### src/rtl/fetch_unit_if.sv
// Instruction memory word port: address/controls from the fetch side, read data back one cycle later.
interface mem_if;
  logic [31:0] addr;
  logic        write_en;
  logic [3:0]  data_en;
  logic [31:0] data_i;
  logic [31:0] data_o;

  modport driver (output addr, write_en, data_en, data_i, input data_o);
  modport memory (input addr, write_en, data_en, data_i, output data_o);
  modport master (output addr, write_en, data_en, data_i, input data_o);
  modport slave  (input addr, write_en, data_en, data_i, output data_o);
endinterface

### src/rtl/fetch_unit.sv
// Fetch front end: owns the PC, issues 1-cycle imem reads, buffers {word, pc} for decode (head visible at 0 latency).
// Backpressure: issue stalls once buffered + in-flight reaches DEPTH; a redirect flushes all wrong-path work.
module fetch_unit #(
  parameter int unsigned DEPTH    = 4,
  parameter logic [31:0] RESET_PC = 32'h0000_0000
) (
  input  logic        clk,
  input  logic        reset,
  mem_if.driver       imem,
  input  logic        redirect_valid,
  input  logic [31:0] redirect_pc,
  output logic        instr_valid,
  input  logic        instr_ready,
  output logic [31:0] instr,
  output logic [31:0] instr_pc
);
  localparam int unsigned PW = $clog2(DEPTH);
  localparam logic [PW+1:0] DEPTH_W = (PW+2)'(DEPTH);

  typedef struct packed {
    logic [31:0] instr;
    logic [31:0] pc;
  } entry_t;

  entry_t        buf_q [DEPTH];
  entry_t        buf_d [DEPTH];
  logic [PW-1:0] wr_ptr_q, wr_ptr_d;
  logic [PW-1:0] rd_ptr_q, rd_ptr_d;
  logic [PW:0]   count_q, count_d;
  logic          req_q, req_d;
  logic [31:0]   req_pc_q, req_pc_d;
  logic [31:0]   fetch_pc_q, fetch_pc_d;
  logic          push, pop, issue;
  logic [PW+1:0] outstanding;

  assign imem.addr     = fetch_pc_q;
  assign imem.write_en = 1'b0;
  assign imem.data_en  = 4'b1111;
  assign imem.data_i   = '0;

  assign instr_valid = (count_q != '0);
  assign instr       = buf_q[rd_ptr_q].instr;
  assign instr_pc    = buf_q[rd_ptr_q].pc;

  always_comb begin
    buf_d      = buf_q;
    wr_ptr_d   = wr_ptr_q;
    rd_ptr_d   = rd_ptr_q;
    count_d    = count_q;
    req_d      = 1'b0;
    req_pc_d   = req_pc_q;
    fetch_pc_d = fetch_pc_q;

    // Pops are not credited to issue, so a push can never land in a full buffer.
    outstanding = {1'b0, count_q} + (PW+2)'(req_q);
    pop         = instr_valid && instr_ready;
    push        = req_q && !redirect_valid;
    issue       = !reset && !redirect_valid && (outstanding < DEPTH_W);

    if (redirect_valid) begin
      fetch_pc_d = {redirect_pc[31:2], 2'b00};
      wr_ptr_d   = '0;
      rd_ptr_d   = '0;
      count_d    = '0;
    end else begin
      if (push) begin
        buf_d[wr_ptr_q] = '{instr: imem.data_o, pc: req_pc_q};
        wr_ptr_d        = wr_ptr_q + 1'b1;
      end
      if (pop) begin
        rd_ptr_d = rd_ptr_q + 1'b1;
      end
      count_d = count_q + (PW+1)'(push) - (PW+1)'(pop);
      if (issue) begin
        req_d      = 1'b1;
        req_pc_d   = fetch_pc_q;
        fetch_pc_d = fetch_pc_q + 32'd4;
      end
    end
  end

  always_ff @(posedge clk) begin
    if (reset) begin
      fetch_pc_q <= RESET_PC;
      req_q      <= 1'b0;
      req_pc_q   <= RESET_PC;
      count_q    <= '0;
      wr_ptr_q   <= '0;
      rd_ptr_q   <= '0;
      for (int i = 0; i < int'(DEPTH); i++) begin
        buf_q[i] <= '0;
      end
    end else begin
      fetch_pc_q <= fetch_pc_d;
      req_q      <= req_d;
      req_pc_q   <= req_pc_d;
      count_q    <= count_d;
      wr_ptr_q   <= wr_ptr_d;
      rd_ptr_q   <= rd_ptr_d;
      buf_q      <= buf_d;
    end
  end
endmodule
### src/flat_wrapper.sv
// flat-port wrapper written by rule: the top's interface ports become plain ports
module fetch_unit_flat 
#(
  parameter int unsigned DEPTH    = 4,
  parameter logic [31:0] RESET_PC = 32'h0000_0000
)
  (clk, reset, redirect_valid, redirect_pc, instr_valid, instr_ready, instr, instr_pc, imem_addr, imem_write_en, imem_data_en, imem_data_i, imem_data_o);
  mem_if imem_i ();
  input  logic clk;
  input  logic reset;
  input  logic redirect_valid;
  input  logic [31:0] redirect_pc;
  output logic instr_valid;
  input  logic instr_ready;
  output logic [31:0] instr;
  output logic [31:0] instr_pc;
  output wire logic [$bits(imem_i.addr)-1:0] imem_addr;
  output wire logic [$bits(imem_i.write_en)-1:0] imem_write_en;
  output wire logic [$bits(imem_i.data_en)-1:0] imem_data_en;
  output wire logic [$bits(imem_i.data_i)-1:0] imem_data_i;
  input wire logic [$bits(imem_i.data_o)-1:0] imem_data_o;
  assign imem_addr = imem_i.addr;
  assign imem_write_en = imem_i.write_en;
  assign imem_data_en = imem_i.data_en;
  assign imem_data_i = imem_i.data_i;
  assign imem_i.data_o = imem_data_o;
  fetch_unit #(.DEPTH(DEPTH), .RESET_PC(RESET_PC)) u_core (.clk(clk), .reset(reset), .imem(imem_i), .redirect_valid(redirect_valid), .redirect_pc(redirect_pc), .instr_valid(instr_valid), .instr_ready(instr_ready), .instr(instr), .instr_pc(instr_pc));
endmodule
### config.mk
export PLATFORM = ihp-sg13g2
export DESIGN_NAME = fetch_unit_flat
export DESIGN_NICKNAME = d
export VERILOG_FILES = /design/src/rtl/fetch_unit_if.sv /design/src/rtl/fetch_unit.sv /design/src/flat_wrapper.sv
export SDC_FILE = /design/constraint.sdc
export NUM_CORES = 1
export LEC_CHECK = 0
export ABC_AREA = 1
export BUFFER_PORTS_ARGS = -buffer_cell sg13g2_buf_2
export CAP_MARGIN = 20
export CORE_ASPECT_RATIO = 1.5
export CORE_MARGIN = 17
export CORE_UTILIZATION = 35
export CTS_BUF_LIST = sg13g2_buf_2
export DETAILED_ROUTE_END_ITERATION = 6
export PLACE_DENSITY_LB_ADDON = 0.15
export RECOVER_POWER = 100
export SLEW_MARGIN = 10
export SYNTH_ARGS = -nofsm -noshare
export SYNTH_HDL_FRONTEND = slang
export SYNTH_SLANG_ARGS = --single-unit
### constraint.sdc
create_clock -name clk -period 2.4 [get_ports clk]
set_input_delay 0.48 -clock clk [delete_from_list [all_inputs] [get_ports clk]]
set_output_delay 0.48 -clock clk [all_outputs]
set_load 0.01 [all_outputs]
== Word-level counts from Yosys, hierarchy flattened ==
Index checks and enable logic that the tools add are counted.
Cells by class
  $add $sub $neg: 6
  multipliers: 0
  div/mod/pow operators: 0
  $lt $le $gt $ge: 4
  equal/unequal tests: 0
  shift operators: 0
  multiplexer cells: 9
  bitwise logic cells: 3
  reduce and logical (&&, ||, !) cells: 12
Operators with widths (count)
  bitwise mux 256 bit: 1
  2-to-1 mux 64 bit: 3
  binary-select mux 64 bit (select 2 bit): 1
  demux 64 bit (select 2 bit): 1
  2-to-1 mux 32 bit: 2
  adder 32 x 3 -> 32 bit, second input constant: 1
  >= comparator 3 bit, second input constant: 2
  inverter 2 -> 3 bit: 2
  logical AND 1 bit: 5
  adder 2 x 1 -> 2 bit, second input constant: 2
  adder 3 x 1 -> 4 bit: 1
  less-than comparator 4 x 3 -> 1 bit, second input constant: 1
  AND reduction 2 bit: 2
  adder 3 x 1 -> 3 bit: 1
  less-than comparator 3 x 1 -> 1 bit, second input constant: 1
  nonzero test 3 bit: 1
  subtractor 3 x 1 -> 3 bit: 1
  logical NOT 1 bit: 2
  nonzero test 2 bit: 1
  OR reduction 2 bit: 1
  2-to-1 mux 1 bit: 1
  inverter 1 bit: 1
Word-level totals
  register bits after elaboration: 328
  latch bits: 0
  RAM bits: 0
  memory bits (read-only): 0
  logic and storage cells: 49
  memories: 0

== Logic depth before layout (Yosys ltp) ==
Gate-level depths: netlist of the first run.
  depth in word-level cells: 6
  depth in mapped cells: 16
  gate-level depth less buffers: 15

== Worst setup path before layout of the first run ==
Ideal clock, no wire load.
  kind: flip-flop to flip-flop
  from: register u_core.fetch_pc_q[2], in the netlist u_core.imem.addr[2]
  to: register u_core.fetch_pc_q[31], in the netlist u_core.imem.addr[31]
  arrival: 2.147 ns
  data required time: 2.274 ns
  setup slack: 0.127 ns
  cell stages (with the launch flop): 17
  buffers on the path: 1
  clock period less this slack: 2.273 ns
  path through: dfrbpq_1 buf_8 nand3_1 nor3_2 nand4_1 nor3_2 nand4_1 nor3_2 nand4_1 nor3_2 nand4_1 nor3_2 nand4_1 nand2_1 nand2_2 nand2_2 a21oi_2
Between the ends
  word-level cells in the longest chain between the ends: 3
Ends and longest elaborated chain
  from (decl): line fetch_unit.sv:32  | logic [31:0] fetch_pc_q, fetch_pc_d;
  from (signal assigned): line fetch_unit.sv:94  | fetch_pc_q <= fetch_pc_d;
  adder 32 x 3 -> 32 bit: line fetch_unit.sv:77  | fetch_pc_d = fetch_pc_q + 32'd4;
  2-to-1 mux 32 bit: line fetch_unit.sv:74  | if (issue) begin
  2-to-1 mux 32 bit: line fetch_unit.sv:60  | if (redirect_valid) begin
Every way passes these cells. The select of a mux whose other input is x is not followed.
A chain may end at the register's enable or synchronous reset.

== Final worst setup path of the first run ==
  from: register u_core.fetch_pc_q[2], in the netlist u_core.imem.addr[2]
  to: register u_core.fetch_pc_q[30], in the netlist u_core.imem.addr[30]
The elaborated chain is that of the path after synthesis.

==> results of run 1 <==
==> placed cells by master (no fill, tap or decap), types with 12 or more instances in the layout <==
cell type,netlist,final
nand3_1,30,30
buf_2,0,258
inv_1,305,329
dfrbpq_1,316,314
o21ai_1,282,282
tiehi,1,320
a22oi_1,89,89
buf_1,190,251
nand2_1,155,152
nor2_1,22,22
tielo,1,37
nand2b_1,12,12
a21oi_1,431,431
==> per-stage QoR <==
step                std cells  TNS [ns]  utilization  area [µm²]  power, mW
global placement         2441         0       0.4101       32570      8.026
floorplan                2222         0            -       30630      7.778
CTS                      2568         0       0.4235       33630      10.16
finish                   2573         0       0.4235       33640      10.11
detailed placement       2441         0       0.4101       32570      8.033
global route             2573   -0.3802       0.4235       33640      10.48
==> registers in the layout (all words and copies together) (netlist names) <==
name,flops
u_core.req_q,1
u_core.rd_ptr_q,2
u_core.count_q,3
u_core.imem.addr,30
u_core.req_pc_q,30
u_core.buf_q,248
u_core.wr_ptr_q,2
==> cell type report <==
| class | count | area share |
|---|---|---|
| Clock inverter | 30 | 0.005179 |
| Tie cell | 357 | 0.07703 |
| Sequential cell | 316 | 0.4604 |
| Timing Repair Buffer | 415 | 0.09915 |
| Inverter | 306 | 0.04968 |
| Clock buffer | 97 | 0.02616 |
| Multi-Input combinational cell | 1052 | 0.2824 |
==> worst min path at each step <==
stage,depth (start not counted),end,start,slack [ns]
6_report,3,u_core.buf_q[240],imem_data_o[16],0.15
5_1_grt,3,u_core.imem.addr[2],redirect_pc[2],0.03
4_1_cts,3,u_core.imem.addr[2],redirect_pc[2],0.11
3_5_place_dp,2,u_core.buf_q[38],u_core.buf_q[38],0.28
3_3_place_gp,2,u_core.buf_q[98],u_core.buf_q[98],0.27
2_1_floorplan,2,u_core.buf_q[127],u_core.buf_q[127],0.27
==> where the power goes <==
| group | internal, mW | switching, mW |
|---|---|---|
| logic | 0.200 | 0.395 |
| registers | 7.24 | 0.0751 |
| clock network | 0.833 | 1.36 |
| total | 8.27 | 1.83 |
==> cell families (layout without fill, tap and decap cells) <==
group,Yosys count,in the layout,synth area share
flops,316,316,0.5519
compound gates,806,806,0.2671
other cells,2,357,0.0005175
simple gates,241,241,0.06850
buf+inv,497,848,0.1094
xor+xnor,5,5,0.002587
==> repair_timing <==
item / 4_1_cts / 5_1_grt
pin swaps: 0 / 3
setup buffers: 0 / 5
gates resized for setup: 5 / 18
setup endpoints to repair: 17 / 54
==> worst reg2reg max path: cells and delay by family (launching register included) <==
family / cells / stage delay (ns)
flip-flops: 1 / 0.19
AO/OA/AOI/OAI: 1 / 0.07
AND/OR/NAND/NOR: 13 / 1.52
buffers and inverters: 3 / 0.38
==> per-layer routing <==
| layer | routed length, µm | vias up | share of wire |
|---|---|---|---|
| Metal4 | 614 | 2 | 0.010 |
| Metal1 | - | 7429 | - |
| Metal2 | 32960 | 6000 | 0.55 |
| Metal3 | 26220 | 105 | 0.44 |
| Metal5 | 14 | - | 0.00023 |
==> out/metrics.csv, run 1 <==
stage,metric,value,unit
run_status,status,"complete, but fails checks",
run_status,failing checks,max-fanout violations,
cts,clk sinks,316,
detailed_routing,drt via density,5.261,
global_route,Top Usage Layer GRT,Metal2,
die,DIE AREA,0.1010,mm²
yosys,top cells by instance count after synthesis,"431 x a21oi_1, 316 x dfrbpq_1, 305 x inv_1, 282 x o21ai_1, 190 x buf_1",
yosys,Post-Syn Area,0.02805,mm²
cells_and_area,diode count,0,
global_route,initial antenna violation count,1,
cts,clock transition at the registers of the reported paths,0.07,ns
die,Starting Density,0.3532,
detailed_routing,# DRC,0,
detailed_routing,Via Count,13536,
hold_path,Worst Hold Class,in2reg,
setup_path,Worst path slowest cell,dfrbpq_1,
detailed_routing,ANT nets after route,0,
cts,CTS tree,done,
detailed_routing,DRT iter0 DRCs,523,
setup_path,R2R setup slack,0.11,ns
cells_and_area,# fillers,5097,
timing,Slew Limit Fails,0,
place,Setup WS pre-CTS,0.06266,ns
detailed_routing,drt pass-1 iters,4,
setup_path,CP Max Fanout,4,
timing,Tightest Pin Transition,0.3150,ns
die,# IOs,202,
global_route,grt Metal2 use,0.1905,
global_route,first-pass GRT wire length,93.09,mm
cts,cts hold-fix bufs,0,
setup_path,CP Cell Sequence,nand3_1 -> nor3_2 -> nand4_1 -> buf_2 -> nor3_2 -> nand4_1 -> nor3_2 -> nand4_1 -> buf_2 -> nor3_2 -> nand4_1 -> nor3_2 -> buf_2 -> nand3_1 -> nand2b_1 -> nand3_1 -> a21oi_1,
detailed_routing,wire length per cell,23.24,µm
cts,maximum buffer depth of the clock tree,3,
die,Die X-Extent,265.2,µm
setup_path,crit path buf inv count,3,
yosys,"Primary FF master, synth",dfrbpq_1,
timing,worst setup margin,0.1118,ns
power,pwr dens,300.5,mW/mm²
setup_path,WP data required,2.80,ns
yosys,Gate Count Post-Synth,1867,
detailed_routing,final WL,59.81,mm
yosys,Yosys reg bits,316,
cts,CTS buffer count,91,
timing,Tcrit/Tclk final,0.9534,
power,worst IR drop on VDD,0.006515,V
setup_path,worst setup path endpoint,u_core.imem.addr[30],
global_route,vias in the first global route,14267,
timing,max-fanout violation count,1,
global_route,Metal4 Usage GRT,0.0004205,
setup_path,worst reg-to-reg path cell count,17,
timing,Slew HR,0.8744,
yosys,"count leader, synth",a21oi_1,
setup_path,CP dominant cell by count,nor3_2,
die,DIE HEIGHT,380.7,µm
cts,htree depth,4,
yosys,Yosys cell types,26,
setup_path,Crit path depth,17,
place,GPL Wtd Cong,0.5379,
timing,maximum clock rate,0.4370,GHz
setup_path,Worst Setup SP,u_core.imem.addr[2],
global_route,largest net degree at the start of global routing,17,
setup_path,CP Class,reg2reg,
timing,Period minus WS final,2.288,ns
setup_path,"CP delay by family, top",simple AND/OR/NAND/NOR gates,
power,LEAKAGE,2946,nW
cts,CTS root buf,buf_2,
global_route,gr usage total,0.07711,
global_route,GR Metal3 Demand/Resource,0.1236,
cells_and_area,Register Area,0.01548,mm²
die,core area,0.07942,mm²
yosys,Synth area leader,dfrbpq_1,
cells_and_area,Final nets,2607,
yosys,Synth area leaders,"dfrbpq_1 55%, a21oi_1 14%, o21ai_1 9.1%, inv_1 5.9%, buf_1 4.9%",
cells_and_area,multi-input logic area,0.009500,mm²
die,tap cells,0,
timing,WHS,0.1455,ns
global_route,GRT overflow,0,
cts,worst-skew pair later-pin latency,0.57,ns
flow_run,Max-Cap Viols,0,
yosys,area share of the largest cell type after synthesis,0.5519,
die,FP Rows,91,
place,# port buffers,158,
yosys,sequential area share after synthesis,0.5519,
timing,final setup fails,0,
setup_path,Reg-to-Reg End,u_core.imem.addr[30],
setup_path,crit path DAT,2.69,ns
setup_path,nature of the critical path endpoint,flip-flop,
yosys,"Avg Cell Area, Syn",15.03,µm²
setup_path,R2R Path Start,u_core.imem.addr[2],
setup_path,"Largest stage delay, worst path",0.19,ns
timing,Clock Skews,0.04960,ns
cells_and_area,area grow syn2layout,19.89,%
place,HPWL after DPL,45.77,mm
setup_path,Critical Path Source Type,flip-flop,
timing,final hold vios,0,
cells_and_area,fraction of layout cells with a size suffix above 1,0.1092,
yosys,yosys warns,1,
timing,RSZ-0062 raised after global routing,true,
No activity file was read; power rests on OpenSTA's default activity.
==> run 2, diff against run 1 <==
--- a/config.mk
+++ b/config.mk
@@ -8,6 +8,8 @@
 export ABC_AREA = 1
 export BUFFER_PORTS_ARGS = -buffer_cell sg13g2_buf_2
 export CAP_MARGIN = 20
+export CELL_PAD_IN_SITES_DETAIL_PLACEMENT = 0
+export CELL_PAD_IN_SITES_GLOBAL_PLACEMENT = 1
 export CORE_ASPECT_RATIO = 1.5
 export CORE_MARGIN = 17
 export CORE_UTILIZATION = 35
==> run 2 against run 1 <==
Net effect: the flow still finishes with violations (max-fanout violations); global-route usage about the same; total power up 0.40%; sequential power about the same; cell count up 0.43%; wire length down 0.26%; setup slack worse by 0.054 ns; register-to-register slack worse by 0.05 ns; utilization up 0.11 points; die area unchanged; largest power group unchanged.
==> out/metrics.csv, run 2 (synthesized netlist as in run 1, its figures left out) <==
stage,metric,value,unit,change
cts,clk sinks,316,,unchanged
global_route,gr usage total,0.07686,,-0.0002449
cts,CTS root buf,buf_2,,
place,# port buffers,158,,unchanged
timing,Slew Limit Fails,0,,unchanged
cts,cts hold-fix bufs,0,,unchanged
timing,RSZ-0062 raised after global routing,true,,
cts,worst-skew pair later-pin latency,0.55,ns,-0.02 ns
timing,maximum clock rate,0.4270,GHz,-2.3%
die,FP Rows,91,,unchanged
global_route,vias in the first global route,14134,,-0.93%
cells_and_area,most frequent cells in the layout,"431 x a21oi_1, 342 x inv_1, 320 x tiehi, 315 x dfrbpq_1, 286 x buf_2",,
detailed_routing,Via Count,13472,,-0.47%
setup_path,Critical Path Source Type,flip-flop,,
place,HPWL after DPL,45.85,mm,+0.18%
global_route,first-pass GRT wire length,92.82,mm,-0.29%
setup_path,crit path DAT,2.77,ns,+0.08 ns
cells_and_area,# fillers,5176,,+1.5%
cts,CTS buffer count,93,,+2.2%
die,tap cells,0,,unchanged
detailed_routing,drt via density,5.214,,-0.90%
die,DIE HEIGHT,380.7,µm,unchanged
global_route,initial antenna violation count,1,,unchanged
flow_run,Max-Cap Viols,0,,unchanged
run_status,status,"complete, but fails checks",,
cells_and_area,area grow syn2layout,20.20,%,
power,LEAKAGE,2920,nW,-0.87%
detailed_routing,ANT nets after route,0,,unchanged
timing,Clock Skews,0.03100,ns,-0.01860 ns
power,Sw Ratio,0.1825,,+0.001278
power,Clock power frac,0.220,,+0.003
detailed_routing,# DRC,0,,unchanged
global_route,Top Usage Layer GRT,Metal2,,
cells_and_area,Final nets,2607,,unchanged
cells_and_area,register with the most flip-flops,u_core.buf_q,,
die,Die X-Extent,265.2,µm,unchanged
power,Switch Pwr,1.852,mW,+1.1%
global_route,GRT overflow,0,,unchanged
cts,clock transition at the registers of the reported paths,0.06,ns,about the same
place,GPL Wtd Cong,0.5386,,+0.13%
detailed_routing,wire length per cell,23.09,µm,-0.68%
detailed_routing,drt pass-1 iters,4,,unchanged
global_route,largest net degree at the start of global routing,17,,unchanged
power,pwr dens,300.9,mW/mm²,+0.14%
timing,Slew HR,0.8899,,+0.01557
setup_path,CP Class,reg2reg,,
cells_and_area,Non-Filler Instances,2584,,+0.43%
cells_and_area,"most common cell after layout, fill and taps aside",a21oi_1,,
cts,CTS tree,done,,
setup_path,WP data required,2.83,ns,+0.03 ns
cts,htree depth,4,,unchanged
timing,Tightest Pin Transition,0.2760,ns,-0.03904 ns
power,power consumption,10.15,mW,+0.40%
power,worst IR drop on VDD,0.004280,V,-34%
run_status,failing checks,max-fanout violations,,
hold_path,Worst Hold Class,in2reg,,
power,combinational group share of total power,0.059,,about the same
detailed_routing,DRT iter0 DRCs,459,,-12%
setup_path,CP Max Fanout,4,,unchanged
detailed_routing,final WL,59.65,mm,-0.26%
die,Starting Density,0.3532,,unchanged
global_route,GR Metal3 Demand/Resource,0.1252,,+0.001527
setup_path,nature of the critical path endpoint,flip-flop,,
cells_and_area,diode count,0,,unchanged
timing,worst setup margin,0.05806,ns,-0.05371 ns
power,Power Internal,8.292,mW,+0.24%
timing,max-fanout violation count,1,,unchanged
place,Setup WS pre-CTS,0.06934,ns,+0.006679 ns
timing,WHS,0.1183,ns,-0.02717 ns
timing,final setup fails,0,,unchanged
global_route,grt Metal2 use,0.1878,,-0.002691
timing,final hold vios,0,,unchanged
cells_and_area,Largest register FFs,248,,unchanged
die,DIE AREA,0.1010,mm²,unchanged
global_route,Metal4 Usage GRT,0.0001262,,-0.0002944
place,placed insts,2436,,-0.20%
die,# IOs,202,,unchanged
timing,Tcrit/Tclk final,0.9758,,+0.02238
timing,Period minus WS final,2.342,ns,+0.05371 ns
die,core area,0.07942,mm²,unchanged
cts,maximum buffer depth of the clock tree,3,,unchanged
power,Flop pwr share,0.721,,-0.003
cells_and_area,fraction of layout cells with a size suffix above 1,0.1180,,+0.008823
## run 2: changes by cell type in the layout (fill, tap and decap cells not counted), sizes merged
cell	before	now
inv	336	349
buf	512	510
## run 2: metrics by stage
stage            util  TNS (ns)  instance area [µm²]
3_5_place_dp   0.4098         0                32540
5_1_grt        0.4246    -1.592                33720
4_1_cts        0.4240         0                33680
2_1_floorplan       -         0                30630
3_3_place_gp   0.4098         0                32540
6_report       0.4246         0                33720
## run 2: layout make-up
cell class | count | area [µm²] | share of cell area
repair buffers | 413 | 3364 | 0.09975
clock inverters | 43 | 241.3 | 0.007156
inverters | 306 | 1671 | 0.04955
clock buffers | 97 | 880.0 | 0.02609
tie cells | 357 | 2591 | 0.07683
multi-input cells | 1052 | 9493 | 0.2815
flip-flops and latches | 316 | 15480 | 0.4591
## run 2: what timing repair did
action	CTS	global route
gates resized for setup	5	16
setup buffers	0	8
endpoints found under the setup margin	9	55
endpoints found under the hold margin	0	0
pin swaps	0	2
## run 2: worst max-delay path, cell delays in order, from the launching register on
cell and delay [ns]:
dfrbpq_1 0.19, nand3_1 0.16, nor3_2 0.12, nand4_1 0.13
buf_2 0.12, nor3_2 0.09, nand4_1 0.17, nor3_2 0.14
nand4_1 0.14, buf_2 0.13, nor3_2 0.09, nand4_1 0.15
nor3_2 0.16, nand4_1 0.23, nand2_1 0.09, nand2_2 0.06
nand2_2 0.04, a21oi_2 0.05
## run 2: path summary, 6_finish.rpt
path                       start                   end  slack (ns)  cells past startpoint
max          u_core.imem.addr[4]  u_core.imem.addr[31]        0.06                     17
min                        reset  u_core.imem.addr[11]        0.12                      2
max reg2reg  u_core.imem.addr[4]  u_core.imem.addr[31]        0.06                     17
min reg2reg    u_core.buf_q[195]     u_core.buf_q[195]        0.29                      2
## run 2: layer usage
layer   wire [µm]  part of all wire
Metal5         24           0.00040
Metal2      32840              0.55
Metal4        528            0.0089
Metal3      26260              0.44
## run 2: power by group through the flow
| stage | sequential (mW) | combinational, mW | clock (mW) |
|---|---|---|---|
| after floorplan | 7.42 | 0.362 | 0 |
| after global placement | 7.43 | 0.595 | 0 |
| after detailed placement | 7.44 | 0.598 | 0 |
| after CTS | 7.31 | 0.601 | 2.29 |
| after global routing | 7.31 | 0.691 | 2.55 |
| final | 7.31 | 0.598 | 2.23 |
==> run 3, diff against run 2 <==
--- a/config.mk
+++ b/config.mk
@@ -6,7 +6,6 @@
 export NUM_CORES = 1
 export LEC_CHECK = 0
 export ABC_AREA = 1
-export BUFFER_PORTS_ARGS = -buffer_cell sg13g2_buf_2
 export CAP_MARGIN = 20
 export CELL_PAD_IN_SITES_DETAIL_PLACEMENT = 0
 export CELL_PAD_IN_SITES_GLOBAL_PLACEMENT = 1
@@ -15,6 +14,7 @@
 export CORE_UTILIZATION = 35
 export CTS_BUF_LIST = sg13g2_buf_2
 export DETAILED_ROUTE_END_ITERATION = 6
+export DONT_BUFFER_PORTS = 1
 export PLACE_DENSITY_LB_ADDON = 0.15
 export RECOVER_POWER = 100
 export SLEW_MARGIN = 10
==> run 3 against run 2 <==
Net effect: the flow still finishes with violations (max-fanout violations); first-iteration DRC count increased by 13%; total power fell by 0.36%; hold slack lost 0.012 ns; final area down 1.3%; non-clock buffer count is 82 lower; die area is the same; clock skew grew 0.0027 ns; utilization shrank 0.55 points; cell count shrank 3.2%; clock-buffer cell count did not move; largest power group unchanged.
==> out/metrics.csv, run 3 (synthesized netlist as in run 1, its figures left out) <==
stage,metric,value,unit,change
run_status,status,"complete, but fails checks",,
run_status,failing checks,max-fanout violations,,
setup_path,CP Max Fanout,5,,+1
global_route,vias in the first global route,13502,,-4.5%
cts,maximum buffer depth of the clock tree,3,,unchanged
cells_and_area,Final nets,2524,,-3.2%
place,HPWL after DPL,44.97,mm,-1.9%
power,worst IR drop on VDD,0.005812,V,+36%
timing,Period minus WS final,2.305,ns,-0.03686 ns
cts,htree depth,4,,unchanged
setup_path,crit path buf inv count,16,,+14
cells_and_area,final core occ,0.4191,,-0.005506
detailed_routing,drt pass-1 iters,4,,unchanged
cts,worst-skew pair later-pin latency,0.54,ns,about the same
die,core area,0.07942,mm²,unchanged
flow_run,Max-Cap Viols,0,,unchanged
place,dpl cell area,0.03115,mm²,-4.3%
die,Die X-Extent,265.2,µm,unchanged
place,GPL Wtd Cong,0.5267,,-2.2%
timing,RSZ-0062 raised after global routing,true,,
global_route,initial antenna violation count,1,,unchanged
die,tap cells,0,,unchanged
cts,CTS root buf,buf_2,,
global_route,first-pass GRT wire length,90.77,mm,-2.2%
setup_path,WP data required,1.92,ns,-0.91 ns
die,DIE AREA,0.1010,mm²,unchanged
cells_and_area,diode count,0,,unchanged
die,Starting Density,0.3532,,unchanged
timing,Clock Skews,0.03371,ns,+0.002701 ns
setup_path,CP Class,reg2out,,
timing,final setup fails,0,,unchanged
timing,Tcrit/Tclk final,0.9605,,-0.01536
timing,max-fanout violation count,1,,unchanged
detailed_routing,DRT iter0 DRCs,518,,+13%
timing,Slew Limit Fails,0,,unchanged
die,FP Rows,91,,unchanged
detailed_routing,drt via density,5.316,,+2.0%
cells_and_area,final instance area,0.03329,mm²,-1.3%
setup_path,CP Cell Sequence,buf_1 -> buf_1 -> buf_1 -> buf_1 -> buf_1 -> buf_1 -> buf_1 -> buf_1 -> buf_1 -> buf_1 -> buf_1 -> buf_1 -> buf_1 -> buf_1 -> buf_2 -> buf_1,,
setup_path,crit path DAT,1.83,ns,-0.94 ns
power,LEAKAGE,2956,nW,+1.2%
detailed_routing,# DRC,0,,unchanged
die,DIE HEIGHT,380.7,µm,unchanged
cells_and_area,area grow syn2layout,18.65,%,
place,# port buffers,0,,-100%
timing,TNS Setup,0,ns,unchanged
cells_and_area,fraction of layout cells with a size suffix above 1,0.05718,,-0.06086
cells_and_area,Largest register FFs,248,,unchanged
detailed_routing,ANT nets after route,0,,unchanged
detailed_routing,wire length per cell,23.87,µm,+3.4%
global_route,gr usage total,0.07616,,-0.0006971
cells_and_area,"most common cell after layout, fill and taps aside",a21oi_1,,
global_route,GRT overflow,0,,unchanged
detailed_routing,wl on Metal2,33.35,mm,+1.6%
setup_path,Worst path slowest cell,dfrbpq_1,,
setup_path,nature of the critical path endpoint,output pin,,
cts,CTS tree,done,,
setup_path,CP dominant cell by count,buf_1,,
timing,Tightest Pin Transition,0.3931,ns,+0.1171 ns
setup_path,"CP delay by family, top",buffers and inverters,,
cts,clk sinks,316,,unchanged
timing,final hold vios,0,,unchanged
timing,maximum clock rate,0.4338,GHz,+1.6%
cells_and_area,most frequent cells in the layout,"431 x a21oi_1, 341 x inv_1, 320 x tiehi, 315 x dfrbpq_1, 282 x o21ai_1",,
power,pwr dens,303.7,mW/mm²,+0.94%
cts,clock transition at the registers of the reported paths,0.06,ns,about the same
global_route,largest net degree at the start of global routing,33,,+16
timing,Slew HR,0.8432,,-0.04669
cells_and_area,register with the most flip-flops,u_core.buf_q,,
cts,CTS buffer count,92,,-1.1%
detailed_routing,Via Count,13295,,-1.3%
setup_path,Critical Path Source Type,flip-flop,,
detailed_routing,Metal3 wire length,25.78,mm,-1.8%
die,# IOs,202,,unchanged
detailed_routing,Metal4 wire length,531,µm,+0.57%
hold_path,Worst Hold Class,in2reg,,
setup_path,"Largest stage delay, worst path",0.19,ns,-0.04 ns
timing,WHS,0.1059,ns,-0.01241 ns
detailed_routing,final WL,59.70,mm,about the same
==> run 3: cell types whose count changed in the layout (fill, tap and decap cells not counted), moves of 4 or more <==
cell / before / now
buf_1: 222 / 254
buf_2: 286 / 120
dlygate4sd3_1: 0 / 49
buf_4: 1 / 5
==> run 3: path summary, 6_finish.rpt <==
kind | from | endpoint | slack [ns] | depth (start not counted)
hold / removal | redirect_valid | u_core.count_q[1] | 0.11 | 3
hold reg to reg | u_core.buf_q[237] | u_core.buf_q[237] | 0.29 | 2
setup / recovery | u_core.imem.addr[3] | imem_addr[3] | 0.09 | 16
setup reg to reg | u_core.imem.addr[4] | u_core.imem.addr[30] | 0.09 | 16
==> run 3: worst min-delay path, cell delays in order <==
cell     delay, ns
nor2_1        0.05
o21ai_1       0.04
nor2b_1       0.03
==> run 3: layout make-up <==
type / count / area (µm²)
clock buffer: 97 / 880.0
sequential: 316 / 15480
clock inverter: 42 / 237.7
inverter: 306 / 1673
tie: 357 / 2591
fill: 5122 / 46130
timing repair buffer: 331 / 2925
multi-input combinational: 1052 / 9497
==> run 3: metal layers <==
metal,part of all wire,vias up,GRT usage
Metal4,0.0089,4,0
Metal3,0.43,103,0.1214
Metal2,0.56,5897,0.1895
Metal1,-,7291,-
Metal5,0.00054,-,0
==> run 3: what timing repair did <==
| item | CTS | global route |
|---|---|---|
| setup buffers | 0 | 21 |
| setup endpoints to repair | 6 | 45 |
| hold buffers | 1 | 48 |
| resized for setup | 1 | 23 |
| pin swaps | 0 | 1 |
| endpoints found under the hold margin | 29 | 136 |
==> run 3: through the flow <==
step	total power [mW]	std cells	worst slack (ns)
3_3_place_gp	7.907	2288	0.04060
4_1_cts	10.09	2428	0.03057
6_report	10.11	2501	0.09491
2_1_floorplan	7.778	2222	0.1273
3_5_place_dp	7.913	2288	0.06509
5_1_grt	10.50	2501	-0.1555
==> run 3: power by group <==
| group | internal [mW] | switching, mW |
|---|---|---|
| clock | 0.847 | 1.38 |
| sequential | 7.24 | 0.0817 |
| combinational | 0.187 | 0.371 |
